<file path="src/rtl/mips_harvard_mem_bridge_pkg.sv">
// mips_bus_pkg: shared types and constants for the Harvard-core memory bridge.
// Latency: n/a (declarations only).
// Backpressure: n/a.
package mips_bus_pkg;

    localparam int unsigned ADDR_W_DEF = 32;
    localparam int unsigned DATA_W     = 32;
    localparam int unsigned BE_W       = DATA_W / 8;

    // Every bus access is a full aligned word.
    localparam logic [BE_W-1:0] BYTEEN_WORD = 4'b1111;

    // INSTR fetch -> optional DATA access -> RELEASE (step strobe); HALT is terminal.
    typedef enum logic [1:0] {
        INSTR   = 2'd0,
        DATA    = 2'd1,
        RELEASE = 2'd2,
        HALT    = 2'd3
    } bridge_state_t;

endpackage

</file>
<file path="src/rtl/mips_harvard_mem_bridge_if.sv">
// mips_harvard_mem_bridge_if: core-side split I/D ports plus the merged Avalon-style bus.
// Latency: n/a (wiring only).
// Backpressure: mem_waitrequest stalls the bus; the core is held by withholding clk_enable.
// Ports: master = bridge (drives bus + core results), slave = core/memory environment.
interface mips_harvard_mem_bridge_if #(
    parameter int unsigned ADDR_W = mips_bus_pkg::ADDR_W_DEF
) ();

    // core side
    logic                              clk_enable;
    logic [ADDR_W-1:0]                 instr_address;
    logic [mips_bus_pkg::DATA_W-1:0]   instr_readdata;
    logic [ADDR_W-1:0]                 data_address;
    logic                              data_read;
    logic                              data_write;
    logic [mips_bus_pkg::DATA_W-1:0]   data_writedata;
    logic [mips_bus_pkg::DATA_W-1:0]   data_readdata;
    logic                              fault;

    // memory side
    logic [ADDR_W-1:0]                 mem_address;
    logic                              mem_read;
    logic                              mem_write;
    logic [mips_bus_pkg::BE_W-1:0]     mem_byteenable;
    logic [mips_bus_pkg::DATA_W-1:0]   mem_writedata;
    logic [mips_bus_pkg::DATA_W-1:0]   mem_readdata;
    logic                              mem_waitrequest;

    modport master (
        input  instr_address, data_address, data_read, data_write, data_writedata,
        input  mem_readdata, mem_waitrequest,
        output clk_enable, instr_readdata, data_readdata, fault,
        output mem_address, mem_read, mem_write, mem_byteenable, mem_writedata
    );

    modport slave (
        output instr_address, data_address, data_read, data_write, data_writedata,
        output mem_readdata, mem_waitrequest,
        input  clk_enable, instr_readdata, data_readdata, fault,
        input  mem_address, mem_read, mem_write, mem_byteenable, mem_writedata
    );

endinterface

</file>
<file path="src/rtl/mips_harvard_mem_bridge_watchdog.sv">
// mips_bus_watchdog: counts consecutive stalled cycles of one transfer, flags timeout.
// Latency: expired_o is combinational from the registered count and the current stall.
// Backpressure: none; clear_i resets the count, TIMEOUT_CYCLES = 0 disables expiry.
// Ports: clk, rst (sync, active-high), stall_i, clear_i, expired_o.
module mips_bus_watchdog #(
    parameter int unsigned TIMEOUT_CYCLES = 1024
) (
    input  logic clk,
    input  logic rst,
    input  logic stall_i,
    input  logic clear_i,
    output logic expired_o
);

    localparam int unsigned CNT_W = (TIMEOUT_CYCLES > 0) ? $clog2(TIMEOUT_CYCLES + 1) : 1;
    localparam logic [CNT_W-1:0] CNT_SAT = (TIMEOUT_CYCLES > 0) ? CNT_W'(TIMEOUT_CYCLES) : '1;

    logic [CNT_W-1:0] cnt_q;
    logic [CNT_W-1:0] cnt_d;

    always_comb begin
        cnt_d = cnt_q;
        if (clear_i) begin
            cnt_d = '0;
        end else if (stall_i && (cnt_q != CNT_SAT)) begin
            cnt_d = cnt_q + CNT_W'(1);
        end
    end

    always_ff @(posedge clk) begin
        if (rst) begin
            cnt_q <= '0;
        end else begin
            cnt_q <= cnt_d;
        end
    end

    // Expiry needs the stall to persist once the count has reached the limit, so a
    // completion arriving in that same cycle still wins.
    assign expired_o = (TIMEOUT_CYCLES != 0) && stall_i && (cnt_q == CNT_SAT);

endmodule

</file>
<file path="src/rtl/mips_harvard_mem_bridge.sv">
// mips_harvard_mem_bridge: merges split I/D core ports onto one Avalon-style bus and steps the core.
// Latency: step = (instr waits + 1) + (data waits + 1 if data access) + 1 cycles.
// Backpressure: mem_waitrequest holds the request stable; core waits for the one-cycle clk_enable.
// Ports: clk, rst (sync, active-high), bus (master modport: core + memory signals).
module mips_harvard_mem_bridge
    import mips_bus_pkg::*;
#(
    parameter int unsigned TIMEOUT_CYCLES = 1024,
    parameter int unsigned ADDR_W         = ADDR_W_DEF
) (
    input  logic                    clk,
    input  logic                    rst,
    mips_harvard_mem_bridge_if.master bus
);

    bridge_state_t      state_q, state_d;
    logic [DATA_W-1:0]  instr_rd_q, instr_rd_d;
    logic [DATA_W-1:0]  data_rd_q, data_rd_d;

    logic               req_rd, req_wr, req_bad;
    logic [ADDR_W-1:0]  req_addr;
    logic [DATA_W-1:0]  req_wdata;
    logic               req_act, stall, done, expired, wd_clear;
    logic               bus_rd, bus_wr;

    // Request decode: a faulting access is never presented to the bus.
    always_comb begin
        req_rd    = 1'b0;
        req_wr    = 1'b0;
        req_bad   = 1'b0;
        req_addr  = '0;
        req_wdata = '0;
        case (state_q)
            INSTR: begin
                req_bad  = |bus.instr_address[1:0];
                req_rd   = ~req_bad;
                req_addr = {bus.instr_address[ADDR_W-1:2], 2'b00};
            end
            DATA: begin
                req_bad   = (|bus.data_address[1:0]) | (bus.data_read & bus.data_write);
                req_rd    = bus.data_read & ~req_bad;
                req_wr    = bus.data_write & ~req_bad;
                req_addr  = {bus.data_address[ADDR_W-1:2], 2'b00};
                req_wdata = bus.data_writedata;
            end
            default: ;
        endcase
    end

    assign req_act = req_rd | req_wr;
    assign stall   = req_act & bus.mem_waitrequest;
    assign done    = req_act & ~bus.mem_waitrequest;

    mips_bus_watchdog #(
        .TIMEOUT_CYCLES(TIMEOUT_CYCLES)
    ) u_watchdog (
        .clk       (clk),
        .rst       (rst),
        .stall_i   (stall),
        .clear_i   (wd_clear),
        .expired_o (expired)
    );

    // Count restarts whenever the current request is not stalled or the state moves on.
    assign wd_clear = ~stall | (state_d != state_q);

    always_comb begin
        state_d    = state_q;
        instr_rd_d = instr_rd_q;
        data_rd_d  = data_rd_q;
        case (state_q)
            INSTR: begin
                if (req_bad || expired) begin
                    state_d = HALT;
                end else if (done) begin
                    instr_rd_d = bus.mem_readdata;
                    state_d    = (bus.data_read | bus.data_write) ? DATA : RELEASE;
                end
            end
            DATA: begin
                if (req_bad || expired) begin
                    state_d = HALT;
                end else if (done) begin
                    if (bus.data_read) begin
                        data_rd_d = bus.mem_readdata;
                    end
                    state_d = RELEASE;
                end else if (!req_act) begin
                    // Access request withdrawn: nothing to do, finish the step.
                    state_d = RELEASE;
                end
            end
            RELEASE: state_d = INSTR;
            default: state_d = HALT;
        endcase
    end

    always_ff @(posedge clk) begin
        if (rst) begin
            state_q    <= INSTR;
            instr_rd_q <= '0;
            data_rd_q  <= '0;
        end else begin
            state_q    <= state_d;
            instr_rd_q <= instr_rd_d;
            data_rd_q  <= data_rd_d;
        end
    end

    // Bus strobes drop in the very cycle rst rises, abandoning any transfer in flight.
    assign bus_rd = req_rd & ~rst;
    assign bus_wr = req_wr & ~rst;

    assign bus.mem_read       = bus_rd;
    assign bus.mem_write      = bus_wr;
    assign bus.mem_address    = req_addr;
    assign bus.mem_writedata  = req_wdata;
    assign bus.mem_byteenable = (bus_rd | bus_wr) ? BYTEEN_WORD : '0;

    assign bus.clk_enable     = (state_q == RELEASE) & ~rst;
    assign bus.fault          = (state_q == HALT) & ~rst;
    assign bus.instr_readdata = instr_rd_q;
    assign bus.data_readdata  = data_rd_q;

endmodule

</file>
<file path="src/flat_wrapper.sv">
// flat-port wrapper written by rule: the top's interface ports become plain ports
module mips_harvard_mem_bridge_flat import mips_bus_pkg::*;
#(
    parameter int unsigned TIMEOUT_CYCLES = 1024,
    parameter int unsigned ADDR_W         = ADDR_W_DEF
)
  (clk, rst, bus_instr_address, bus_data_address, bus_data_read, bus_data_write, bus_data_writedata, bus_mem_readdata, bus_mem_waitrequest, bus_clk_enable, bus_instr_readdata, bus_data_readdata, bus_fault, bus_mem_address, bus_mem_read, bus_mem_write, bus_mem_byteenable, bus_mem_writedata);
  mips_harvard_mem_bridge_if #(.ADDR_W(ADDR_W)) bus_i ();
  input  logic clk;
  input  logic rst;
  input wire logic [$bits(bus_i.instr_address)-1:0] bus_instr_address;
  input wire logic [$bits(bus_i.data_address)-1:0] bus_data_address;
  input wire logic [$bits(bus_i.data_read)-1:0] bus_data_read;
  input wire logic [$bits(bus_i.data_write)-1:0] bus_data_write;
  input wire logic [$bits(bus_i.data_writedata)-1:0] bus_data_writedata;
  input wire logic [$bits(bus_i.mem_readdata)-1:0] bus_mem_readdata;
  input wire logic [$bits(bus_i.mem_waitrequest)-1:0] bus_mem_waitrequest;
  output wire logic [$bits(bus_i.clk_enable)-1:0] bus_clk_enable;
  output wire logic [$bits(bus_i.instr_readdata)-1:0] bus_instr_readdata;
  output wire logic [$bits(bus_i.data_readdata)-1:0] bus_data_readdata;
  output wire logic [$bits(bus_i.fault)-1:0] bus_fault;
  output wire logic [$bits(bus_i.mem_address)-1:0] bus_mem_address;
  output wire logic [$bits(bus_i.mem_read)-1:0] bus_mem_read;
  output wire logic [$bits(bus_i.mem_write)-1:0] bus_mem_write;
  output wire logic [$bits(bus_i.mem_byteenable)-1:0] bus_mem_byteenable;
  output wire logic [$bits(bus_i.mem_writedata)-1:0] bus_mem_writedata;
  assign bus_i.instr_address = bus_instr_address;
  assign bus_i.data_address = bus_data_address;
  assign bus_i.data_read = bus_data_read;
  assign bus_i.data_write = bus_data_write;
  assign bus_i.data_writedata = bus_data_writedata;
  assign bus_i.mem_readdata = bus_mem_readdata;
  assign bus_i.mem_waitrequest = bus_mem_waitrequest;
  assign bus_clk_enable = bus_i.clk_enable;
  assign bus_instr_readdata = bus_i.instr_readdata;
  assign bus_data_readdata = bus_i.data_readdata;
  assign bus_fault = bus_i.fault;
  assign bus_mem_address = bus_i.mem_address;
  assign bus_mem_read = bus_i.mem_read;
  assign bus_mem_write = bus_i.mem_write;
  assign bus_mem_byteenable = bus_i.mem_byteenable;
  assign bus_mem_writedata = bus_i.mem_writedata;
  mips_harvard_mem_bridge #(.TIMEOUT_CYCLES(TIMEOUT_CYCLES), .ADDR_W(ADDR_W)) u_core (.clk(clk), .rst(rst), .bus(bus_i));
endmodule
</file>
<file path="config.mk">
export PLATFORM = ihp-sg13g2
export DESIGN_NAME = mips_harvard_mem_bridge_flat
export DESIGN_NICKNAME = d
export VERILOG_FILES = /design/src/rtl/mips_harvard_mem_bridge_pkg.sv /design/src/rtl/mips_harvard_mem_bridge_if.sv /design/src/rtl/mips_harvard_mem_bridge_watchdog.sv /design/src/rtl/mips_harvard_mem_bridge.sv /design/src/flat_wrapper.sv
export SDC_FILE = /design/constraint.sdc
export NUM_CORES = 1
export LEC_CHECK = 0
export BUFFER_PORTS_ARGS = -buffer_cell sg13g2_buf_2
export CAP_MARGIN = 20
export CORE_MARGIN = 22
export CORE_UTILIZATION = 47
export CTS_CLUSTER_SIZE = 8
export DETAILED_ROUTE_END_ITERATION = 6
export PLACE_DENSITY = 0.83
export RECOVER_POWER = 50
export SETUP_SLACK_MARGIN = 0.1
export SYNTH_ARGS = -nofsm -noshare
export SYNTH_HDL_FRONTEND = slang
export SYNTH_SLANG_ARGS = --single-unit
</file>
<file path="constraint.sdc">
create_clock -name clk -period 1.4 [get_ports clk]
set_input_delay 0.28 -clock clk [delete_from_list [all_inputs] [get_ports clk]]
set_output_delay 0.28 -clock clk [all_outputs]
set_load 0.005 [all_outputs]
</file>
Yosys cells after proc, flatten, opt, wreduce, memory -nomap -nowiden. Index checks and enable logic that the tools add are counted. W data, S select, Z words.

Input bits: 133. Flip-flop bits (word level): 77. Word-level logic and storage cells: 53.

Equal/unequal tests: 6. Mux-type cells: 13. $add $sub $neg: 1. Bitwise gates (word level): 20. Reduce and logical (&&, ||, !) cells: 9.

Operator list (count): $pmux W32 S2 (1); $mux W32 (1); $mux W2 (6); $add A11 B1 Y11 const B (1); $eq A11 B11 Y1 const B (1); $ne A11 B11 Y1 const B (1); $and A1 B1 Y1 (9); $not A1 Y1 (6); $pmux W2 S3 (1); $reduce_or A2 Y1 (3); $or A1 B1 Y1 (5); $eq A2 B2 Y1 const B (2); $mux W4 (1); $pmux W1 S2 (2); $reduce_and A4 Y1 (1); $reduce_and A3 Y1 (1); $eq A2 B1 Y1 const B (1); $logic_and A1 B1 Y1 (2); $logic_not A2 Y1 (1); $ne A2 B2 Y1 (1); $logic_or A1 B1 Y1 (1); $mux W1 (1).

Logic depth before layout (Yosys ltp). Gate-level depths: netlist of run 1.

Depth after elaboration: 14. Mapped depth: 9.

Hierarchy. A second synthesis of run 1 with hierarchy kept.

Cell total of the unflattened synthesis: 539. Area total of the unflattened synthesis: 8036.0 um^2.

By module, submodules not included: mips_harvard_mem_bridge (area each 6954.6 um^2, times used 1, cells each 473); mips_bus_watchdog (area each 1081.4 um^2, times used 1, cells each 66).

Worst setup path after synthesis of run 1. No wires, ideal clock.

Path kind: input-to-output. Start: in rst. End: out bus_mem_byteenable[1]. Path buffers: 4. Stages on the path: 5. Data arrival time: 914 ps. Slack: 206 ps. Cells stage by stage: buf_1 > buf_1 > buf_1 > a21oi_1 > buf_1.

Cells in the longest elaborated chain, start to end: 4. Elaborated cells on any way between the ends: 5.

Ends and longest elaborated chain: start: declaration (RTL line flat_wrapper.sv:10) `input logic rst;`; $not A1 Y1 * (RTL line mips_harvard_mem_bridge.sv:111, mips_harvard_mem_bridge.sv:112); $and A1 B1 Y1 (on tied branches) (RTL line mips_harvard_mem_bridge.sv:111, mips_harvard_mem_bridge.sv:112); $or A1 B1 Y1 * (RTL line mips_harvard_mem_bridge.sv:118) `assign bus.mem_byteenable = (bus_rd | bus_wr) ? BYTEEN_WORD : '0;`; $mux W4 * (RTL line mips_harvard_mem_bridge.sv:118); end: declaration (RTL line flat_wrapper.sv:25) `output wire logic [$bits(bus_i.mem_byteenable)-1:0] bus_mem_byteenable;`.

Mark *: on every way between the ends. The rest lies on a longest branch, timed or not.

Final worst setup path of run 1.
Start: reg u_core.state_q[0]. End: out bus_mem_byteenable[1].

Cells in the longest elaborated chain, start to end: 5. Elaborated cells on any way between the ends: 8.

Ends and longest elaborated chain: start: declaration (RTL line mips_harvard_mem_bridge.sv:16) `bridge_state_t state_q, state_d;`; start signal: assignment (RTL line mips_harvard_mem_bridge.sv:104) `state_q <= state_d;`; $eq A2 B1 Y1 or $logic_not A2 Y1 (tied branches) (RTL line mips_harvard_mem_bridge.sv:33) `case (state_q)`; $pmux W1 S2 or $mux W1 (tied branches) (RTL line mips_harvard_mem_bridge.sv:33); $and A1 B1 Y1 (on tied branches) (RTL line mips_harvard_mem_bridge.sv:111, mips_harvard_mem_bridge.sv:112); $or A1 B1 Y1 * (RTL line mips_harvard_mem_bridge.sv:118); $mux W4 * (RTL line mips_harvard_mem_bridge.sv:118).

Marked as above.

==> results of run 1 <==
[cell usage in the layout (no fill, tap or decap), types with 5 or more instances in the layout]
cell type	count
a21oi_1	53
a21oi_2	44
and2_1	35
buf_1	106
buf_16	5
buf_2	217
buf_4	9
buf_8	35
dfrbpq_1	75
inv_1	5
nand2_1	151
nand2_2	45
nand3_1	7
nor2_2	12
tiehi	77
xor2_1	8
[worst paths after layout]
| kind | end | slack, ns |
|---|---|---|
| max | bus_mem_byteenable[1] | -0.05 |
| min | u_core.bus.data_readdata[12]$_SDFFE_PP0P_ | 0.12 |
| max reg2reg | u_core.bus.data_readdata[7]$_SDFFE_PP0P_ | 0.03 |
| min reg2reg | u_core.bus.instr_readdata[16]$_SDFFE_PP0P_ | 0.30 |
[repair_timing]
action / in CTS / in global routing
pin swaps: 9 / 44
setup endpoints to repair: 95 / 139
setup buffers: 7 / 21
resized for setup: 39 / 89
hold endpoints to repair: 0 / 0
cloned: 0 / 0
[cell type report]
cell class                 count  area share [%]
sequential                    77            31.5
multi-input combinational    385            30.7
timing repair buffer         355            29.4
tie                           79            4.78
clock buffer                  17            3.27
inverter                       3           0.182
clock inverter                 3           0.136
[cells by family after synthesis]
| group | count (synthesis) | share of synthesized area [%] |
|---|---|---|
| xor gates and xnor gates | 11 | 2.06 |
| buffers and inverters | 50 | 6.18 |
| other | 2 | 0.187 |
| AOI/OAI and AO/OA | 100 | 13.9 |
| DFF | 77 | 48.6 |
| and+or+nand+nor | 274 | 29.0 |
[metrics by stage]
step                util [%]  TNS (ns)  hold slack [ns]  instance area (µm²)
detailed placement      67.4  -0.00267            0.294                10800
global route            75.0     -1.83           0.0843                12000
global placement        67.4         0            0.285                10800
floorplan                  -         0            0.285                 8320
finish                  75.0    -0.232            0.120                12000
CTS                     71.5    -0.108            0.103                11400
[routing by layer]
metal / wire length (µm) / GRT usage, % / vias to the layer above
Metal1: - / - / 2448
Metal2: 14400 / 30.5 / 2161
Metal3: 9130 / 14.4 / 185
Metal4: 1420 / 0.750 / 0
Metal5: 0 / 0 / -
[flip-flops by register name (all words and copies together) (netlist names)]
name	cells
u_core.bus.data_readdata	32
u_core.bus.instr_readdata	32
u_core.state_q	2
u_core.u_watchdog.cnt_q	11
[critical path, cell delays in order (launching register included)]
cell      delay (ns)
dfrbpq_2        0.20
nor2b_2         0.14
buf_8           0.11
nand3_1         0.14
a21oi_2         0.13
buf_2           0.11
[power groups by stage]
stage | clock, µW | sequential [µW] | combinational [µW]
after floorplan | 0 | 3070 | 338
after global routing | 1560 | 3040 | 1050
after global placement | 0 | 3070 | 734
after CTS | 1460 | 3040 | 835
after detailed placement | 0 | 3070 | 755
final | 1440 | 3040 | 977
==> results.ini, run 1 <==
[cts]
clockBufferDepth=2
clk_pin_slew_ns=0.04
cts_tree=done
clk_latency_ns=0.34
clock_sink_count=77
cts_root_buffer=buf_4
numCtsBuffers=17
hold_buffers=0
htree_levels=4

[timing]
fin_skew_ns=0.00767
setup_viol=14
tightestPinTransition_ns=0.253
slew-limit-headroom_pct=89.9
final_hold_viol_count=0
min_period_over_period_pct=103
fmax_ghz=0.691
slew_violations=0
layout_setup_ws_ns=-0.0480
period_needed_ns=1.45
grt_setup_unrepaired=true
drv_fanout=1

[flow_run]
maxCapViolCount=0

[global_route]
grt_first_pass_wirelength_um=35100
antenna_found_initial=0
overflow=0
first_global_vias=4725
track_usage_pct=10.9
grt_max_degree=17

[die]
rows=33
start_util_pct=48.5
die_w_um=172
die-area_um2=29700
taps=0
ios=269
coreArea_um2=16000
dieHeight_um=172

[placed_design]
port_buffers=266
routabilityCongestion=0.545
hpwl_um=20400
dp_slack_ns=-0.00267
dp_cells=871

[critical_path]
required_ns=1.12
endpoint_kind=output port
rr_worst_depth=11
worstSetupStartpoint=u_core.state_q[0]$_SDFF_PP0_
cp-start-kind=flop
rr_startpoint=u_core.state_q[0]$_SDFF_PP0_
crit_arrival_ns=1.17
crit_type=flop to output port
path_max_fanout=6

[finish]
regArea_um2=3780
syn2layout_area_growth_pct=54.6
fillers=746
final_nets=1051
antenna_cells=0
fin_cells=919
multi_input_area_um2=3680
drive_above_1_share_pct=40.9

[routing]
drt_iter0_drc=199
first_pass_iters=4
vias_per_cell=5.22
vias=4794
drtAntennaViolNets=0
drc=0
wl_um=25000
routedWlPerCell_um=27.2

[hold_path]
min_path_type=input pin to flop
min-delay-start=bus_mem_readdata[12]
min_path_cells=3

[run_status]
failed_checks=max-fanout violations, negative setup slack
status=finished, violations left

[synth]
synth_cell_types=29
synthTopCellsByArea=dfrbpq_1 (49%), nand2_1 (16%), a21oi_1 (7.8%), a21oi_2 (5.6%), nand2_2 (4.2%)
yosysMostFrequentCell=nand2_1
syn-cell-area_um2=7760
syn_inst=514
synth-warning-count=1
synth_common_cells=nand2_1 (166), dfrbpq_1 (77), a21oi_1 (67)
ys.flop_type=dfrbpq_1
yosysSeqAreaShare_pct=48.6
post_synth.cell_area_avg_um2=15.1
synth_top_area_share_pct=48.6
synth_top_cell_by_area=dfrbpq_1
ys_ff_latch=77

[power_and_ir_drop]
pwr_density_cell_nw_per_um2=456
combPwrFrac_pct=17.9
clock_power_share_pct=26.4
cellLeakagePower_uw=0.339
ir_drop_mv=8.14
p_int_uw=4400
p_sw_uw=1070
pwr-share-seq_pct=55.7
swShare_pct=19.5
finalPower_uw=5460

(Power assumes the default switching activity.)
==> inputs of run 2 (changes only) <==
TNS_END_PERCENT = 10   (was default)
==> results.ini, run 2 (synthesis results as in run 1) <==
[run_status]
status=finished, violations left
failed_checks=max-fanout violations, negative setup slack

[critical_path]
cpPeakStageDelay_ns=0.20
reg2reg_slack_ns=0.08
crit_arrival_ns=1.13
path_buf_inv=2
worstPathCellList=nor2b_2 -> buf_8 -> nand3_1 -> a21oi_2 -> buf_2
critical-path-top-delay-family=simple AND/OR/NAND/NOR gates
crit_type=flop to output port
worstSetupStartpoint=u_core.state_q[0]$_SDFF_PP0_
rr_worst_depth=9
endpoint_kind=output port
required_ns=1.12
worstReg2RegEnd=u_core.bus.instr_readdata[3]$_SDFFE_PP0P_
rr_startpoint=u_core.state_q[1]$_SDFF_PP0_
worst-path-stages=5
path_max_fanout=6
cp-start-kind=flop
slowest_stage=dfrbpq_2
critical_path.endpoint=bus_mem_byteenable[1]

[cts]
numCtsBuffers=17
clock_sink_count=77
cts_tree=done
cts_root_buffer=buf_4
clockBufferDepth=2
clk_pin_slew_ns=0.03
clk_latency_ns=0.34
htree_levels=4
hold_buffers=0

[routing]
routedWlPerCell_um=26.4
vias_per_cell=5.15
wl_metal4_um=1150
drt-metal2-wl_um=13800
routed.top_layer=Metal4
vias=4647
first_pass_iters=4
wl_um=23900
metal3WireLength_um=8870
drtAntennaViolNets=0
drt_iter0_drc=242
drc=0

[die]
die-area_um2=29700
coreArea_um2=16000
start_util_pct=48.5
rows=33
dieHeight_um=172
ios=269
taps=0
die_w_um=172

[timing]
layout_setup_ws_ns=-0.0128
drv_fanout=1
fin_skew_ns=0.0169
fmax_ghz=0.708
final_hold_viol_count=0
holdWs_ns=0.114
grt_setup_unrepaired=true
min_period_over_period_pct=101
setup_viol=9
slew-limit-headroom_pct=89.4
slew_violations=0
period_needed_ns=1.41
tightestPinTransition_ns=0.265

[power_and_ir_drop]
cellLeakagePower_uw=0.359
pwr_density_cell_nw_per_um2=469
finalPower_uw=5360
ir_drop_mv=7.78

[finish]
mostFrequentLayoutCell=buf_2
final_nets=1034
drive_above_1_share_pct=36.0
antenna_cells=0
postLayoutCoreUtil_pct=71.5
syn2layout_area_growth_pct=47.3
final_cell_mix=buf_2 (223), nand2_1 (166), buf_1 (99)
fillers=791

[placed_design]
port_buffers=266
hpwl_um=20400
routabilityCongestion=0.545

[global_route]
grt_max_degree=17
grt_first_pass_wirelength_um=34700
antenna_found_initial=0
overflow=0
track_usage_pct=10.8
first_global_vias=4688

[flow_run]
maxCapViolCount=0

[hold_path]
min_path_type=input pin to flop

==> run 2: changes by cell type in the layout (fill, tap and decap cells not counted), moves of 10 or more <==
| cell | delta |
|---|---|
| nand2_1 | +15 |
| nand2_2 | -15 |
| a21oi_1 | +12 |
| a21oi_2 | -12 |
| buf_8 | -11 |
| nor2_1 | +10 |
| nor2_2 | -10 |
==> run 2: how the worst min path moves through the flow <==
stage                                               start                                          to  depth (start not counted)
5_1_grt                               bus_mem_readdata[5]    u_core.bus.data_readdata[5]$_SDFFE_PP0P_                          3
4_1_cts                              bus_mem_readdata[12]   u_core.bus.data_readdata[12]$_SDFFE_PP0P_                          3
2_1_floorplan    u_core.bus.data_readdata[0]$_SDFFE_PP0P_    u_core.bus.data_readdata[0]$_SDFFE_PP0P_                          2
3_3_place_gp   u_core.bus.instr_readdata[22]$_SDFFE_PP0P_  u_core.bus.instr_readdata[22]$_SDFFE_PP0P_                          2
6_report                             bus_mem_readdata[12]   u_core.bus.data_readdata[12]$_SDFFE_PP0P_                          3
3_5_place_dp    u_core.bus.instr_readdata[1]$_SDFFE_PP0P_   u_core.bus.instr_readdata[1]$_SDFFE_PP0P_                          2
==> run 2: layout make-up <==
cell class                      instances  area [µm²]  area share (%)
Clock inverter                          3        16.3           0.143
Timing Repair Buffer                  338        3140            27.5
Tie cell                               79         573            5.02
Sequential cell                        77        3780            33.0
Inverter                                3        16.3           0.143
Multi-Input combinational cell        385        3510            30.8
Clock buffer                           17         392            3.43
==> run 2: metrics by stage <==
stage | setup TNS [ns] | instances | worst slack (ns) | area (µm²)
6_report | -0.0574 | 902 | -0.0128 | 11400
5_1_grt | -2.56 | 902 | -0.101 | 11400
2_1_floorplan | 0 | 591 | 0.206 | 8320
3_3_place_gp | 0 | 871 | 0.0559 | 10800
4_1_cts | -0.139 | 895 | -0.0194 | 11300
3_5_place_dp | -0.00267 | 871 | -0.00267 | 10800
==> run 2: worst min-delay path: stages <==
cell     delay (ns)
buf_2          0.06
nand2_2        0.03
a21oi_2        0.04
==> run 2: timing repair <==
| action | CTS | global route |
|---|---|---|
| pin swaps | 9 | 2 |
| setup endpoints to repair | 95 | 137 |
| setup buffers | 4 | 7 |
| cloned | 0 | 0 |
| resized for setup | 30 | 17 |
==> run 2: report_power, final <==
| part | internal, µW | switching, µW |
|---|---|---|
| logic | 448 | 431 |
| clock network | 867 | 571 |
| registers | 3030 | 16.6 |
==> run 2: routing by layer <==
| metal | vias to the layer above | track usage (%) |
|---|---|---|
| Metal4 | 0 | 0.734 |
| Metal1 | 2407 | - |
| Metal3 | 145 | 14.2 |
| Metal5 | - | 0 |
| Metal2 | 2095 | 30.2 |
==> inputs of run 3 (changes only) <==
CORE_UTILIZATION = 45   (was 47)
MAX_ROUTING_LAYER = Metal4   (was default)
PLACE_DENSITY = 0.8   (was 0.83)
==> results.ini, run 3 (synthesis results as in run 1) <==
[global_route]
grt_first_pass_wirelength_um=34600
track_usage_pct=14.1
first_global_vias=4740
overflow=0
grt_max_degree=17
antenna_found_initial=0

[critical_path]
rr_worst_depth=9
crit_type=flop to output port
rr_startpoint=u_core.state_q[0]$_SDFF_PP0_
cp-start-kind=flop
required_ns=1.12
endpoint_kind=output port
path_max_fanout=7
crit_arrival_ns=1.17
worstSetupStartpoint=u_core.state_q[0]$_SDFF_PP0_

[timing]
tns_ns=-0.213
fin_skew_ns=0.00322
setup_viol=8
drv_fanout=1
tightestPinTransition_ns=0.304
final_hold_viol_count=0
slew-limit-headroom_pct=87.9
fmax_ghz=0.691
period_needed_ns=1.45
layout_setup_ws_ns=-0.0476
holdWs_ns=0.129
slew_violations=0
grt_setup_unrepaired=true
min_period_over_period_pct=103

[hold_path]
min-delay-start=bus_mem_readdata[18]
min_path_type=input pin to flop
min_path_cells=3

[finish]
antenna_cells=0
fillers=832
fin_cells=901
final_cell_mix=buf_2 (221), nand2_1 (146), buf_1 (92)
mostFrequentLayoutCell=buf_2
final_nets=1033
syn2layout_area_growth_pct=51.5
drive_above_1_share_pct=41.4

[flow_run]
maxCapViolCount=0

[die]
dieHeight_um=175
coreArea_um2=16800
taps=0
start_util_pct=46.1
die_w_um=175
ios=269
rows=34
die-area_um2=30700

[cts]
clk_pin_slew_ns=0.03
hold_buffers=0
clk_latency_ns=0.33
clock_sink_count=77
cts_tree=done
clockBufferDepth=2
numCtsBuffers=17
htree_levels=4
cts_root_buffer=buf_4

[run_status]
status=finished, violations left
failed_checks=max-fanout violations, negative setup slack

[placed_design]
hpwl_um=20200
port_buffers=266
dp_cells=868
routabilityCongestion=0.803

[routing]
vias_per_cell=5.09
wl_um=23900
first_pass_iters=4
vias=4590
routedWlPerCell_um=26.6
drc=0
drt_iter0_drc=218
drtAntennaViolNets=0

[power_and_ir_drop]
finalPower_uw=5360
ir_drop_mv=8.37
cellLeakagePower_uw=0.402
pwr_density_cell_nw_per_um2=456

-- run 3: cell count changes in the layout (fill, tap and decap cells not counted), sizes merged --
cell	delta
buf	-1
-- run 3: path summary, 6_finish.rpt --
| check | to | slack (ns) |
|---|---|---|
| max | bus_mem_byteenable[3] | -0.05 |
| min | u_core.bus.data_readdata[18]$_SDFFE_PP0P_ | 0.13 |
| max reg2reg | u_core.bus.instr_readdata[25]$_SDFFE_PP0P_ | 0.09 |
| min reg2reg | u_core.bus.instr_readdata[13]$_SDFFE_PP0P_ | 0.30 |
-- run 3: power breakdown --
part           switching, µW  total, µW  internal (µW)
Clock                    567       1430            866
Sequential              17.9       3040           3030
Combinational            441        884            443
-- run 3: stage by stage --
| step | setup WS (ns) | area (µm²) | util, % |
|---|---|---|---|
| floorplan | 0.206 | 8320 | - |
| global placement | 0.0579 | 10900 | 64.6 |
| detailed placement | 0.000429 | 10900 | 64.6 |
| CTS | -0.0615 | 11400 | 67.9 |
| global route | -0.121 | 11800 | 69.8 |
| finish | -0.0476 | 11800 | 69.8 |
-- run 3: worst max-delay path, stage by stage, from the launching register on --
cell and delay (ns):
dfrbpq_2 0.19, buf_2 0.08, buf_8 0.08, nor3_2 0.07, nand2b_1 0.10, buf_8 0.10
a21oi_2 0.10, buf_2 0.11
-- run 3: layout make-up --
class | count | area (µm²) | area share, %
clock buffer | 17 | 392 | 3.34
timing repair buffer | 337 | 3270 | 27.8
clock inverter | 3 | 16.3 | 0.139
inverter | 3 | 16.3 | 0.139
multi-input combinational | 385 | 3710 | 31.6
sequential | 77 | 3780 | 32.1
tie | 79 | 573 | 4.88
-- run 3: per-layer routing --
layer | routed length, µm | part of all wire [%] | GRT usage (%) | up-vias
Metal1 | - | - | - | 2404
Metal2 | 14200 | 59 | 27.6 | 2097
Metal3 | 9390 | 39 | 14.4 | 89
Metal4 | 390 | 1.6 | 0.163 | 0
Metal5 | 0 | 0 | - | -
-- run 3: what timing repair did --
action	in CTS	in global routing
resized for setup	24	66
pin swaps	5	66
setup endpoints to repair	103	135
setup buffers	5	8
